## config.mk

```make
export PLATFORM = ihp-sg13g2
export DESIGN_NAME = seq_det_ctrl_flat
export DESIGN_NICKNAME = d
export VERILOG_FILES = /design/src/rtl/seq_det_ctrl_if.sv /design/src/rtl/seq_det_ctrl.sv /design/src/flat_wrapper.sv
export SDC_FILE = /design/constraint.sdc
export NUM_CORES = 1
export LEC_CHECK = 0
export ABC_AREA = 1
export BUFFER_PORTS_ARGS = -buffer_cell sg13g2_buf_2
export CAP_MARGIN = 20
export CORE_ASPECT_RATIO = 0.75
export CORE_MARGIN = 30
export CORE_UTILIZATION = 30
export CTS_CLUSTER_DIAMETER = 100
export DETAILED_ROUTE_END_ITERATION = 6
export GPL_ROUTABILITY_DRIVEN = 0
export PLACE_DENSITY = 0.48
export SKIP_CTS_REPAIR_TIMING = 1
export SYNTH_ARGS = -nofsm -noshare
export SYNTH_HDL_FRONTEND = slang
export SYNTH_SLANG_ARGS = --single-unit
```

## constraint.sdc

```tcl
create_clock -name clk -period 3 [get_ports clk]
set_clock_uncertainty 0.2 [all_clocks]
set_input_delay 0.3 -clock clk [delete_from_list [all_inputs] [get_ports clk]]
set_output_delay 0.3 -clock clk [all_outputs]
set_load 0.03 [all_outputs]
```

## src/rtl/seq_det_ctrl_if.sv

```systemverilog
// -----------------------------------------------------------------------------
// seq_det_ctrl_if
// Pattern configuration handshake between a pattern source and seq_det_ctrl.
//   cfg_valid    source -> controller   new pattern offered
//   cfg_ready    controller -> source   controller can accept a pattern
//   cfg_pattern  source -> controller   PAT_W-bit pattern, consumed LSB first
// Modports: master = pattern source, slave = controller.
// -----------------------------------------------------------------------------
interface seq_det_ctrl_if #(
   parameter int PAT_W = 8
) ();

   logic             cfg_valid;
   logic             cfg_ready;
   logic [PAT_W-1:0] cfg_pattern;

   modport master (
      output cfg_valid,
      output cfg_pattern,
      input  cfg_ready
   );

   modport slave (
      input  cfg_valid,
      input  cfg_pattern,
      output cfg_ready
   );

endinterface : seq_det_ctrl_if

```

## src/rtl/seq_det_ctrl.sv

```systemverilog
// -----------------------------------------------------------------------------
// seq_det_ctrl
// Sequencing controller for the serial sequence detector on the CAN receive
// path. A pattern accepted on the cfg handshake is captured, the detector is
// cleared and the pattern shifted in LSB first. The detector is then armed and,
// while search_en is high, fed the qualified receive bitstream. Matches are
// counted (saturating) and an optional search window raises a timeout when
// WIN_LEN valid bits pass without a match. A new pattern may be accepted in
// IDLE, ARM or SEARCH; in SEARCH it aborts the search.
//
// Ports
//   clk, rst_n    clock; synchronous active-low reset
//   cfg           pattern handshake (slave modport of seq_det_ctrl_if)
//   search_en     permit SEARCH; low parks the controller in ARM
//   rx_bit        receive bitstream data
//   rx_bit_vld    rx_bit qualifier, one per sample point
//   det_clr       detector clear pulse
//   det_load      detector load-mode select
//   det_din       serial bit to detector (pattern in LOAD, rx_bit in SEARCH)
//   det_en        detector bit-advance strobe
//   det_dout      detector match flag, honoured only in SEARCH
//   match_pulse   one-cycle pulse, one cycle after det_dout seen in SEARCH
//   match_count   matches since the last accepted pattern, saturating
//   timeout       one-cycle pulse on search-window expiry
//   busy          high in CLEAR and LOAD
// -----------------------------------------------------------------------------
module seq_det_ctrl #(
   parameter int PAT_W   = 8,
   parameter int CNT_W   = 8,
   parameter int WIN_LEN = 0
) (
   input  logic             clk,
   input  logic             rst_n,
   seq_det_ctrl_if.slave    cfg,
   input  logic             search_en,
   input  logic             rx_bit,
   input  logic             rx_bit_vld,
   output logic             det_clr,
   output logic             det_load,
   output logic             det_din,
   output logic             det_en,
   input  logic             det_dout,
   output logic             match_pulse,
   output logic [CNT_W-1:0] match_count,
   output logic             timeout,
   output logic             busy
);

   localparam int IDX_W = (PAT_W > 1) ? $clog2(PAT_W) : 1;
   localparam int WIN_W = (WIN_LEN > 0) ? $clog2(WIN_LEN + 1) : 1;

   localparam logic [IDX_W-1:0] IDX_LAST = IDX_W'(PAT_W - 1);
   // Last count value before expiry; unused when the window is disabled.
   localparam logic [WIN_W-1:0] WIN_LAST = WIN_W'((WIN_LEN > 0) ? WIN_LEN - 1 : 0);

   typedef enum logic [2:0] {
      S_IDLE   = 3'd0,
      S_CLEAR  = 3'd1,
      S_LOAD   = 3'd2,
      S_ARM    = 3'd3,
      S_SEARCH = 3'd4
   } state_e;

   state_e           state_q,   state_d;
   logic [PAT_W-1:0] pat_q,     pat_d;
   logic [IDX_W-1:0] idx_q,     idx_d;
   logic [WIN_W-1:0] win_q,     win_d;
   logic [CNT_W-1:0] cnt_q,     cnt_d;
   logic             match_q,   match_d;
   logic             timeout_q, timeout_d;
   logic             cfg_ready_c;

   // NOTE: state registers use non-blocking assignments so every flop samples
   // the pre-edge value of its _d signal, independent of statement order.
   always_ff @(posedge clk) begin
      if (!rst_n) begin
         state_q   <= S_IDLE;
         pat_q     <= '0;
         idx_q     <= '0;
         win_q     <= '0;
         cnt_q     <= '0;
         match_q   <= 1'b0;
         timeout_q <= 1'b0;
      end else begin
         state_q   <= state_d;
         pat_q     <= pat_d;
         idx_q     <= idx_d;
         win_q     <= win_d;
         cnt_q     <= cnt_d;
         match_q   <= match_d;
         timeout_q <= timeout_d;
      end
   end

   // NOTE: every signal written here is given a default first, so no path
   // through the case statement can leave one unassigned and infer a latch.
   always_comb begin
      state_d     = state_q;
      pat_d       = pat_q;
      idx_d       = idx_q;
      win_d       = win_q;
      cnt_d       = cnt_q;
      match_d     = 1'b0;
      timeout_d   = 1'b0;
      cfg_ready_c = 1'b0;
      det_clr     = 1'b0;
      det_load    = 1'b0;
      det_en      = 1'b0;
      det_din     = 1'b0;
      busy        = 1'b0;

      case (state_q)
         S_IDLE: begin
            cfg_ready_c = 1'b1;
            idx_d       = '0;
            win_d       = '0;
         end

         S_CLEAR: begin
            det_clr = 1'b1;
            busy    = 1'b1;
            idx_d   = '0;
            state_d = S_LOAD;
         end

         S_LOAD: begin
            det_load = 1'b1;
            det_en   = 1'b1;
            det_din  = pat_q[idx_q];
            busy     = 1'b1;
            if (idx_q == IDX_LAST) begin
               idx_d   = '0;
               state_d = S_ARM;
            end else begin
               idx_d = idx_q + 1'b1;
            end
         end

         S_ARM: begin
            cfg_ready_c = 1'b1;
            win_d       = '0;   // window starts fresh on every SEARCH entry
            if (search_en) begin
               state_d = S_SEARCH;
            end
         end

         S_SEARCH: begin
            cfg_ready_c = 1'b1;
            det_din     = rx_bit;
            det_en      = rx_bit_vld;
            if (det_dout) begin
               // A match also restarts the window, so a match on the
               // expiring bit suppresses the timeout.
               match_d = 1'b1;
               win_d   = '0;
               if (cnt_q != '1) begin
                  cnt_d = cnt_q + 1'b1;
               end
            end else if ((WIN_LEN > 0) && rx_bit_vld) begin
               if (win_q == WIN_LAST) begin
                  timeout_d = 1'b1;
                  win_d     = '0;
                  state_d   = S_ARM;
               end else begin
                  win_d = win_q + 1'b1;
               end
            end
            // Leaving SEARCH still keeps a match sampled in this cycle.
            if (!search_en) begin
               state_d = S_ARM;
            end
         end

         default: begin
            state_d = S_IDLE;
         end
      endcase

      // Pattern acceptance overrides everything above, including a match or
      // window expiry in the same SEARCH cycle.
      if (cfg_ready_c && cfg.cfg_valid) begin
         pat_d     = cfg.cfg_pattern;
         cnt_d     = '0;
         idx_d     = '0;
         win_d     = '0;
         match_d   = 1'b0;
         timeout_d = 1'b0;
         state_d   = S_CLEAR;
      end
   end

   assign cfg.cfg_ready = cfg_ready_c;
   assign match_pulse   = match_q;
   assign match_count   = cnt_q;
   assign timeout       = timeout_q;

endmodule : seq_det_ctrl

```

## src/flat_wrapper.sv

```systemverilog
// flat-port wrapper written by rule: the top's interface ports become plain ports
module seq_det_ctrl_flat 
#(
   parameter int PAT_W   = 8,
   parameter int CNT_W   = 8,
   parameter int WIN_LEN = 0
)
  (clk, rst_n, search_en, rx_bit, rx_bit_vld, det_clr, det_load, det_din, det_en, det_dout, match_pulse, match_count, timeout, busy, cfg_cfg_valid, cfg_cfg_pattern, cfg_cfg_ready);
  seq_det_ctrl_if #(.PAT_W(PAT_W)) cfg_i ();
  input  logic clk;
  input  logic rst_n;
  input  logic search_en;
  input  logic rx_bit;
  input  logic rx_bit_vld;
  output logic det_clr;
  output logic det_load;
  output logic det_din;
  output logic det_en;
  input  logic det_dout;
  output logic match_pulse;
  output logic [CNT_W-1:0] match_count;
  output logic timeout;
  output logic busy;
  input wire logic [$bits(cfg_i.cfg_valid)-1:0] cfg_cfg_valid;
  input wire logic [$bits(cfg_i.cfg_pattern)-1:0] cfg_cfg_pattern;
  output wire logic [$bits(cfg_i.cfg_ready)-1:0] cfg_cfg_ready;
  assign cfg_i.cfg_valid = cfg_cfg_valid;
  assign cfg_i.cfg_pattern = cfg_cfg_pattern;
  assign cfg_cfg_ready = cfg_i.cfg_ready;
  seq_det_ctrl #(.PAT_W(PAT_W), .CNT_W(CNT_W), .WIN_LEN(WIN_LEN)) u_core (.clk(clk), .rst_n(rst_n), .cfg(cfg_i), .search_en(search_en), .rx_bit(rx_bit), .rx_bit_vld(rx_bit_vld), .det_clr(det_clr), .det_load(det_load), .det_din(det_din), .det_en(det_en), .det_dout(det_dout), .match_pulse(match_pulse), .match_count(match_count), .timeout(timeout), .busy(busy));
endmodule
```

# Word level (Yosys, flattened, before mapping)
# Index checks and enable logic that the tools add are counted.
[totals]
reg_bits = 23
inputBits = 15
out_inout_bits = 16
elab_cells = 52
[op_classes]
n_addsub = 2
order_cmp = 1
eq_ne = 13
n_mux = 16
bitwise = 3
n_reduce_logical = 11
[ops]
columns = ["op", "count"]
rows = [
  ["$pmux 3 s5", 1],
  ["$mux 3", 4],
  ["$add 8x1->8 const B", 1],
  ["$ne 8x8->1 const B", 1],
  ["$reduce_and 4->1", 2],
  ["$mux 1", 7],
  ["$eq 3x2->1 const B", 2],
  ["$eq 3x3->1 const B", 2],
  ["$ne 3x2->1 const B", 2],
  ["$pmux 3 s2", 1],
  ["$reduce_or 2->1", 3],
  ["$reduce_or 3->1", 2],
  ["$lt 3x4->1 const B", 1],
  ["$ne 2x1->1 const B", 2],
  ["$ne 2x2->1 const B", 2],
  ["$pmux 1 s2", 2],
  ["$add 3x1->3 const B", 1],
  ["$bmux 1 s3", 1],
  ["$eq 3x1->1 const B", 1],
  ["$logic_not 3->1", 1],
  ["$ne 3x1->1 const B", 1],
  ["$not 1->1", 3],
  ["$reduce_and 3->1", 1],
  ["$reduce_bool 2->1", 1],
  ["$logic_and 1x1->1", 1],
]

# Logic depth before layout (Yosys ltp)
# Gate-level depths: netlist of run 1.
[logic_depth]
word_depth = 6
ltp_mapped = 8
depth_no_buf = 8

# Worst setup path after synthesis of run 1
# Ideal clock, no wire load.
[synth_timing]
kind = "register to register"
start = "register u_core.cnt_q[0], in the netlist u_core.match_count[0]"
end = "register u_core.cnt_q[1], in the netlist u_core.match_count[1]"
arrival_ns = 1.045
t_required_ns = 2.679
setup_slack_ns = 1.634
stages_incl_launch_ff = 7
n_path_buf = 0
synth_period_minus_slack_ns = 1.366
path_cell_list = "dfrbpq_1 nand3_1 nor3_2 nand4_1 nand3_1 nand2_1 nor2_1"
[synth_via]
elab_chain_cells = 2
word_cells_on_any_way = 3
[synth_rtl]
columns = ["item", "line", "rtl"]
rows = [
  ["from (decl)", "seq_det_ctrl.sv:68", "logic [CNT_W-1:0] cnt_q, cnt_d;"],
  ["from (signal assigned)", "seq_det_ctrl.sv:89", "cnt_q <= cnt_d;"],
  ["parallel branches: the longest is 2 deep, another holds $add 8x1->8", "-", ""],
]
# Several ways; the timed one is not identified.
# A chain may end at the register's enable or synchronous reset.

# Final worst setup path of run 1
[layout_timing]
start = "register u_core.idx_q[2]"
end = "output port det_din"
[layout_via]
elab_chain_cells = 3
[layout_rtl]
columns = ["item", "line", "rtl"]
rows = [
  ["from (decl)", "seq_det_ctrl.sv:66", "logic [IDX_W-1:0] idx_q, idx_d;"],
  ["from (signal assigned)", "seq_det_ctrl.sv:87", "idx_q <= idx_d;"],
  ["$bmux 1 s3", "seq_det_ctrl.sv:129", "det_din = pat_q[idx_q];"],
  ["$mux 1 (not written as such)", "seq_det_ctrl.sv:129", ""],
  ["$pmux 1 s2", "seq_det_ctrl.sv:112", "case (state_q)"],
  ["to (decl)", "flat_wrapper.sv:17", "output logic det_din;"],
]
# No other way between the ends. The select of a mux whose other input is x is not followed.

==> metrics.yaml, run 1 <==
status:
  status: "complete, no violations"
routing:
  drc: 0
  wl_metal3_mm: 2.01
  vias: 1117
  post_drt_wl_per_cell_um: 20.8
  dr.pass1.iters: 4
  wirelength_mm: 4.66
  viasPerCell: 4.99
  highest-signal-layer: "Metal4"
  wl_metal2_mm: 2.64
  wl_metal4_um: 14
  ant_nets: 0
  drt_iter0_markers: 23
yosys:
  synth.distinct_cells: 24
  ys_top_cells_by_area: "dfrbpq_1, a21oi_1, o21ai_1"
  synth_area_leader_cell: "dfrbpq_1"
  ys_seq_area_share_pct: 48.7
  synthTopCellsByCount: "inv_1, dfrbpq_1, a21oi_1, nand2_1, o21ai_1"
  syn_area_mm2: 0.00231
  ys.warnings.count: 1
  synth-main-ff-cell: "dfrbpq_1"
  synthCells: 166
  synth-seq-cells: 23
  yosysMostFrequentCell: "inv_1"
  syn_area_per_cell_um2: 13.9
  synth_top_area_share_pct: 48.7
cts:
  cts_tree: "built"
  cts.sinks: 23
  clkTransAtPathRegs_ps: 50
  cts_made_buffers: 5
  h-tree-depth: 2
  cts_max_path_buffers: 2
  worstSkewPairLatency_ps: 190
  clockRootBuffer: "buf_4"
worst_setup_path:
  critical_path.max_stage_delay_ps: 200
  cp.required_ps: 2500
  crit_type: "reg -> out"
  critical_path.top_delay_family: "buffers and inverters"
  startpoint_type: "register"
  cp.buffers_inverters: 2
  crit_arrival_ps: 1140
  crit_chain: "buf_1 > nand2_1 > o21ai_1 > a22oi_1 > o21ai_1 > nand2_1 > o21ai_1 > buf_2"
  critPathCaptureType: "output port"
  worstPathMaxFanout: 7
  path_common_cell: "o21ai_1"
  critPathSlowestCell: "dfrbpq_1"
hold_path:
  hp-class: "reg -> reg"
timing:
  clock.fmax_mhz: 611
  worst_pin_slew_ps: 336
  timing.final.crit_period_ps: 1640
  worst_slack_ps: 1360
  final.setup.tns_ps: 0
  rsz0062_at_grt: "false"
  hold_violations: 0
  slew_violations: 0
  finalCritPeriodShare_pct: 54.5
  setup_viol: 0
  slew_headroom_pct: 86.6
  drv_fanout: 0
grt:
  overflow: 0
  grt_pass1_wl_mm: 7.32
  grt_start_max_net_pins: 9
  grt_use_total_pct: 2.99
  antenna_found_initial: 0
  grt_pass1_vias: 1246
floorplan:
  nWellTaps: 0
  initial_core_util_pct: 30.4
  core_mm2: 0.00762
  die_area_mm2: 0.0220
  row_count: 20
  io_pins: 31
  fp.dieH_um: 136
  die_x_um: 161
power_and_ir_drop:
  p_leak_nw: 303
  switchingPower_mw: 0.176
  clkPwrFrac_pct: 17.7
  seqPwrFrac_pct: 62.4
  pwr-share-comb_pct: 19.9
  intPower_mw: 0.561
  p_sw_share_pct: 23.9
  worst_ir_drop_vdd_mv: 1.65
  p_per_area_mw_per_mm2: 262
cells_and_area:
  fin_util_pct: 37.0
  fill_cells: 528
  syn_to_final_growth_pct: 21.8
  drive_above_1_share_pct: 17.0
  finalNetCount: 240
  n_antenna_cell: 0
placement:
  portBuffers: 29
  dpl.hpwl_mm: 3.86
  dp_slack_ps: 1500
run:
  maxCapViolCount: 0
==> placed cells by master, fill, tap and decap left out, drive strengths merged <==
master | Yosys | layout
buf | 5 | 40
inv | 27 | 28
dfrbpq | 23 | 23
tiehi | 1 | 23
a21oi | 22 | 22
nand2 | 22 | 22
o21ai | 18 | 18
nand3 | 15 | 15
nor2 | 12 | 12
nor3 | 5 | 5
xnor2 | 4 | 4
a22oi | 3 | 3
nand2b | 2 | 2
or2 | 1 | 1
a21o | 1 | 1
nand4 | 1 | 1
xor2 | 1 | 1
nor2b | 1 | 1
and2 | 1 | 1
tielo | 1 | 1
==> layer usage <==
metal   track usage (%)  vias up
Metal5                0        -
Metal4                0        0
Metal3             4.75        6
Metal2             7.56      463
Metal1                -      648
==> registers in the layout, indices dropped and copies added (netlist names) <==
register,count
u_core.match_count,8
u_core.pat_q,8
u_core.match_pulse,1
u_core.idx_q,3
u_core.state_q,3
==> worst paths after layout <==
path / start / depth (start not counted) / slack (ps) / to
max: u_core.idx_q[2] / 8 / 1360 / det_din
max reg2reg: u_core.state_q[0] / 8 / 1500 / u_core.pat_q[5]
min reg2reg: u_core.pat_q[4] / 2 / 90 / u_core.pat_q[4]
min: u_core.pat_q[4] / 2 / 90 / u_core.pat_q[4]
==> worst register-to-register path: cells and delay by family (launching register included) <==
family / cells / stage delay, ps
AO/OA/AOI/OAI: 2 / 160
AND/OR/NAND/NOR: 3 / 430
flip-flops: 1 / 230
buffers and inverters: 3 / 360
==> power by group through the flow <==
| stage | combinational (mW) | clock (mW) | sequential (mW) |
|---|---|---|---|
| final | 0.147 | 0.131 | 0.460 |
| after global routing | 0.167 | 0.145 | 0.462 |
| after CTS | 0.149 | 0.137 | 0.460 |
| after detailed placement | 0.149 | 0 | 0.466 |
| after global placement | 0.152 | 0 | 0.465 |
| after floorplan | 0.101 | 0 | 0.465 |
==> cell families after synthesis <==
| family | after synthesis | synth area share, % |
|---|---|---|
| AND/OR/NAND/NOR | 60 | 21.7 |
| AO/OA/AOI/OAI | 44 | 17.6 |
| buffers and inverters | 32 | 8.16 |
| flip-flops | 23 | 48.7 |
| XOR/XNOR | 5 | 3.14 |
| other | 2 | 0.627 |
==> cell type report <==
type | count | area [µm²] | area share [%]
Clock buffer | 5 | 72.6 | 2.58
Multi-Input combinational cell | 109 | 983 | 34.9
Sequential cell | 23 | 1130 | 40.0
Timing Repair Buffer | 35 | 307 | 10.9
Tie cell | 24 | 174 | 6.18
Clock inverter | 1 | 5.44 | 0.193
Inverter | 27 | 149 | 5.28
==> through the flow <==
step | hold WS (ps) | cell area (µm²) | cells | total power [mW]
after global routing | 84.2 | 2820 | 224 | 0.774
after detailed placement | 80.3 | 2740 | 218 | 0.614
after floorplan | 66.0 | 2470 | 188 | 0.566
final | 89.9 | 2820 | 224 | 0.738
after CTS | 85.4 | 2820 | 224 | 0.746
after global placement | 78.6 | 2740 | 218 | 0.617
No activity file was read; power rests on OpenSTA's default activity.
==> run 2, diff against run 1 <==
--- a/config.mk
+++ b/config.mk
@@ -5,7 +5,7 @@
 export SDC_FILE = /design/constraint.sdc
 export NUM_CORES = 1
 export LEC_CHECK = 0
-export ABC_AREA = 1
+export ABC_AREA = 0
 export BUFFER_PORTS_ARGS = -buffer_cell sg13g2_buf_2
 export CAP_MARGIN = 20
 export CORE_ASPECT_RATIO = 0.75
==> constraint.sdc (replaced) <==
create_clock -name clk -period 1.6 [get_ports clk]
set_clock_uncertainty 0.2 [all_clocks]
set_input_delay 0.16 -clock clk [delete_from_list [all_inputs] [get_ports clk]]
set_output_delay 0.16 -clock clk [all_outputs]
set_load 0.03 [all_outputs]
==> run 2 against run 1 <==
Critical path depth decreased by 2. Largest cell class unchanged. First-iteration DRC count increased by 39%. Synthesized area increased by 3.9%. Combinational power decreased by 16%. Sequential share of layout area decreased by 2.6 points. Die area increased by 2.3%. Routed wire length increased by 5.2%. Synthesized cell count decreased by 8.4%.
==> metrics.yaml, run 2 <==
placement:
  dpl.cell_count: 202  # was 218
  dpl.hpwl_mm: 3.92  # was 3.86 mm
  portBuffers: 29  # unchanged
  dp_slack_ps: 282  # was 1500 ps
routing:
  drc: 0  # unchanged
  dr.pass1.iters: 3  # was 4
  wirelength_mm: 4.91  # was 4.66 mm
  drt_iter0_markers: 32  # was 23
  viasPerCell: 5.42  # was 4.99
  post_drt_wl_per_cell_um: 22.5  # was 20.8 µm
  vias: 1181  # was 1117
  ant_nets: 0  # unchanged
  wl_metal3_mm: 2.44  # was 2.01 mm
  wl_metal2_mm: 2.43  # was 2.64 mm
  wl_metal4_um: 29  # was 14 µm
grt:
  grt_pass1_vias: 1155  # was 1246
  antenna_found_initial: 0  # unchanged
  grt_pass1_wl_mm: 7.48  # was 7.32 mm
  grt_use_total_pct: 2.98  # was 2.99%
  overflow: 0  # unchanged
  grt_start_max_net_pins: 9  # unchanged
floorplan:
  io_pins: 31  # unchanged
  die_x_um: 163  # was 161 µm
  row_count: 20  # unchanged
  initial_core_util_pct: 31.0  # was 30.4%
  nWellTaps: 0  # unchanged
  die_area_mm2: 0.0225  # was 0.0220 mm²
  fp.dieH_um: 138  # was 136 µm
  core_mm2: 0.00777  # was 0.00762 mm²
yosys:
  syn_area_mm2: 0.00240  # was 0.00231 mm²
  synth_top_area_share_pct: 46.9  # was 48.7%
  ys.warnings.count: 1  # unchanged
  synth.distinct_cells: 31  # was 24
  synth-seq-cells: 23  # unchanged
  yosysMostFrequentCell: "dfrbpq_1"  # was inv_1
  synthTopCellsByCount: "dfrbpq_1, a21oi_1, nand2_1, nand2b_1, nor3_1"  # was inv_1, dfrbpq_1, a21oi_1, nand2_1, o21ai_1
  ys_top_cells_by_area: "dfrbpq_1, a21oi_1, nand2b_1"  # was dfrbpq_1, a21oi_1, o21ai_1
  synth_area_leader_cell: "dfrbpq_1"  # unchanged
  synth-main-ff-cell: "dfrbpq_1"  # unchanged
  syn_area_per_cell_um2: 15.8  # was 13.9 µm²
  ys_seq_area_share_pct: 46.9  # was 48.7%
  synthCells: 152  # was 166
cts:
  clkTransAtPathRegs_ps: 40  # was 50 ps
  cts_max_path_buffers: 2  # unchanged
  h-tree-depth: 2  # unchanged
  worstSkewPairLatency_ps: 190  # about the same
  cts_tree: "built"  # unchanged
  cts.sinks: 23  # unchanged
  clockRootBuffer: "buf_4"  # unchanged
  cts_made_buffers: 5  # unchanged
worst_setup_path:
  crit_chain: "buf_1 > nand2b_1 > nor2_2 > o21ai_1 > o21ai_1 > buf_2"  # was buf_1 > nand2_1 > o21ai_1 > a22oi_1 > o21ai_1 > nand2_1 > o21ai_1 > buf_2
  r2r_start: "u_core.state_q[0]"  # unchanged
  cp.required_ps: 1240  # was 2500 ps
  path_common_cell: "o21ai_1"  # unchanged
  startpoint_type: "register"  # unchanged
  crit_type: "reg -> out"  # unchanged
  critical_path.max_stage_delay_ps: 210  # was 200 ps
  r2r_slack_ps: 290  # was 1500 ps
  critPathCaptureType: "output port"  # unchanged
  critPathSlowestCell: "dfrbpq_1"  # unchanged
  crit_arrival_ps: 1130  # was 1140 ps
  worstReg2RegEnd: "u_core.match_count[3]"  # was u_core.pat_q[5]
  worstPathMaxFanout: 6  # was 7
  worstRegToRegCells: 5  # was 8
status:
  status: "complete, no violations"  # unchanged
cells_and_area:
  final_common_cell: "buf_2"  # unchanged
  fill_cells: 497  # was 528
  final_cell_mix: "buf_2, dfrbpq_1, tiehi, a21oi_1, nand2_1"  # was buf_2, inv_1, dfrbpq_1, tiehi, a21oi_1
  finalNetCount: 234  # was 240
  ff_latch_area_mm2: 0.00113  # unchanged
  syn_to_final_growth_pct: 25.4  # was 21.8%
  final-instance-count-excl-fill: 218  # was 224
  n_antenna_cell: 0  # unchanged
  drive_above_1_share_pct: 18.8  # was 17.0%
  multi_input_area_mm2: 0.00109  # was 983 µm²
  fin_util_pct: 38.8  # was 37.0%
timing:
  clock.fmax_mhz: 670
  slew_headroom_pct: 87.1  # was 86.6%
  finalCritPeriodShare_pct: 93.2
  hold_violations: 0  # unchanged
  hold-worst-slack_ps: 15.9  # was 89.9 ps
  worst_slack_ps: 108  # was 1360 ps
  final.setup.tns_ps: 0  # unchanged
  setup_viol: 0  # unchanged
  rsz0062_at_grt: "false"  # unchanged
  slew_violations: 0  # unchanged
  timing.final.crit_period_ps: 1490
  drv_fanout: 0  # unchanged
  worst_pin_slew_ps: 323  # was 336 ps
hold_path:
  min_to: "u_core.state_q[2]"  # was u_core.pat_q[4]
  min_path_cells: 4  # was 2
  hp-class: "in -> reg"  # was reg -> reg
  min_from: "search_en"  # was u_core.pat_q[4]
power_and_ir_drop:
  p_per_area_mw_per_mm2: 389  # was 262 mW/mm²
  p_leak_nw: 307  # was 303 nW
  worst_ir_drop_vdd_mv: 2.01  # was 1.65 mV
run:
  maxCapViolCount: 0  # unchanged
## run 2: cell count changes after synthesis, moves of 4 or more
cell / before / now
and4_1: 0 / 5
inv_1: 26 / 10
nand2_1: 21 / 13
nand2b_1: 2 / 11
nand3_1: 15 / 6
nor2_1: 12 / 8
nor3_1: 3 / 11
o21ai_1: 18 / 6
xnor2_1: 4 / 0
## run 2: area by class of cell
class	count	share of cell area, %
inverters	10	1.81
clock inverters	1	0.181
clock buffers	5	2.41
repair buffers	47	16.3
multi-input cells	108	36.2
tie cells	24	5.78
flip-flops and latches	23	37.4
## run 2: how the worst max path moves through the flow
stage	startpoint	to	slack, ps	cells after the start
2_1_floorplan	u_core.state_q[2]	det_din	200	5
3_3_place_gp	u_core.match_count[1]	u_core.match_count[5]	300	4
3_5_place_dp	u_core.state_q[2]	det_din	280	6
4_1_cts	u_core.state_q[2]	det_din	60	6
5_1_grt	u_core.state_q[2]	det_din	10	6
6_report	u_core.state_q[2]	det_din	110	6
## run 2: metrics by stage
| stage | cell area (µm²) | total power, mW |
|---|---|---|
| after floorplan | 2560 | 0.891 |
| after global placement | 2770 | 0.918 |
| after detailed placement | 2770 | 0.920 |
| final | 3020 | 1.17 |
| after CTS | 2850 | 1.17 |
| after global routing | 3020 | 1.22 |
## run 2: power by group
group          switching [mW]  internal [mW]
sequential            0.00646          0.796
combinational          0.0652         0.0572
clock                   0.129          0.117
## run 2: cells by family after synthesis
family | synth area share, %
AOI/OAI and AO/OA | 11.7
other | 0.604
buffers and inverters | 7.32
DFF | 46.9
muxes | 2.34
and+or+nand+nor | 31.2
## run 2: worst max-delay path, delay by kind of cell (launching register included)
kind | cells | cell delay (ps)
DFF | 1 | 210
and+or+nand+nor | 2 | 310
AOI/OAI and AO/OA | 2 | 160
buffers and inverters | 2 | 260
## run 2: per-layer routing
layer | vias up | global-route usage [%] | share of wire (%)
Metal5 | - | 0 | 0
Metal4 | 0 | 0 | 0.59
Metal3 | 7 | 5.54 | 50
Metal2 | 525 | 6.44 | 50
Metal1 | 649 | - | -
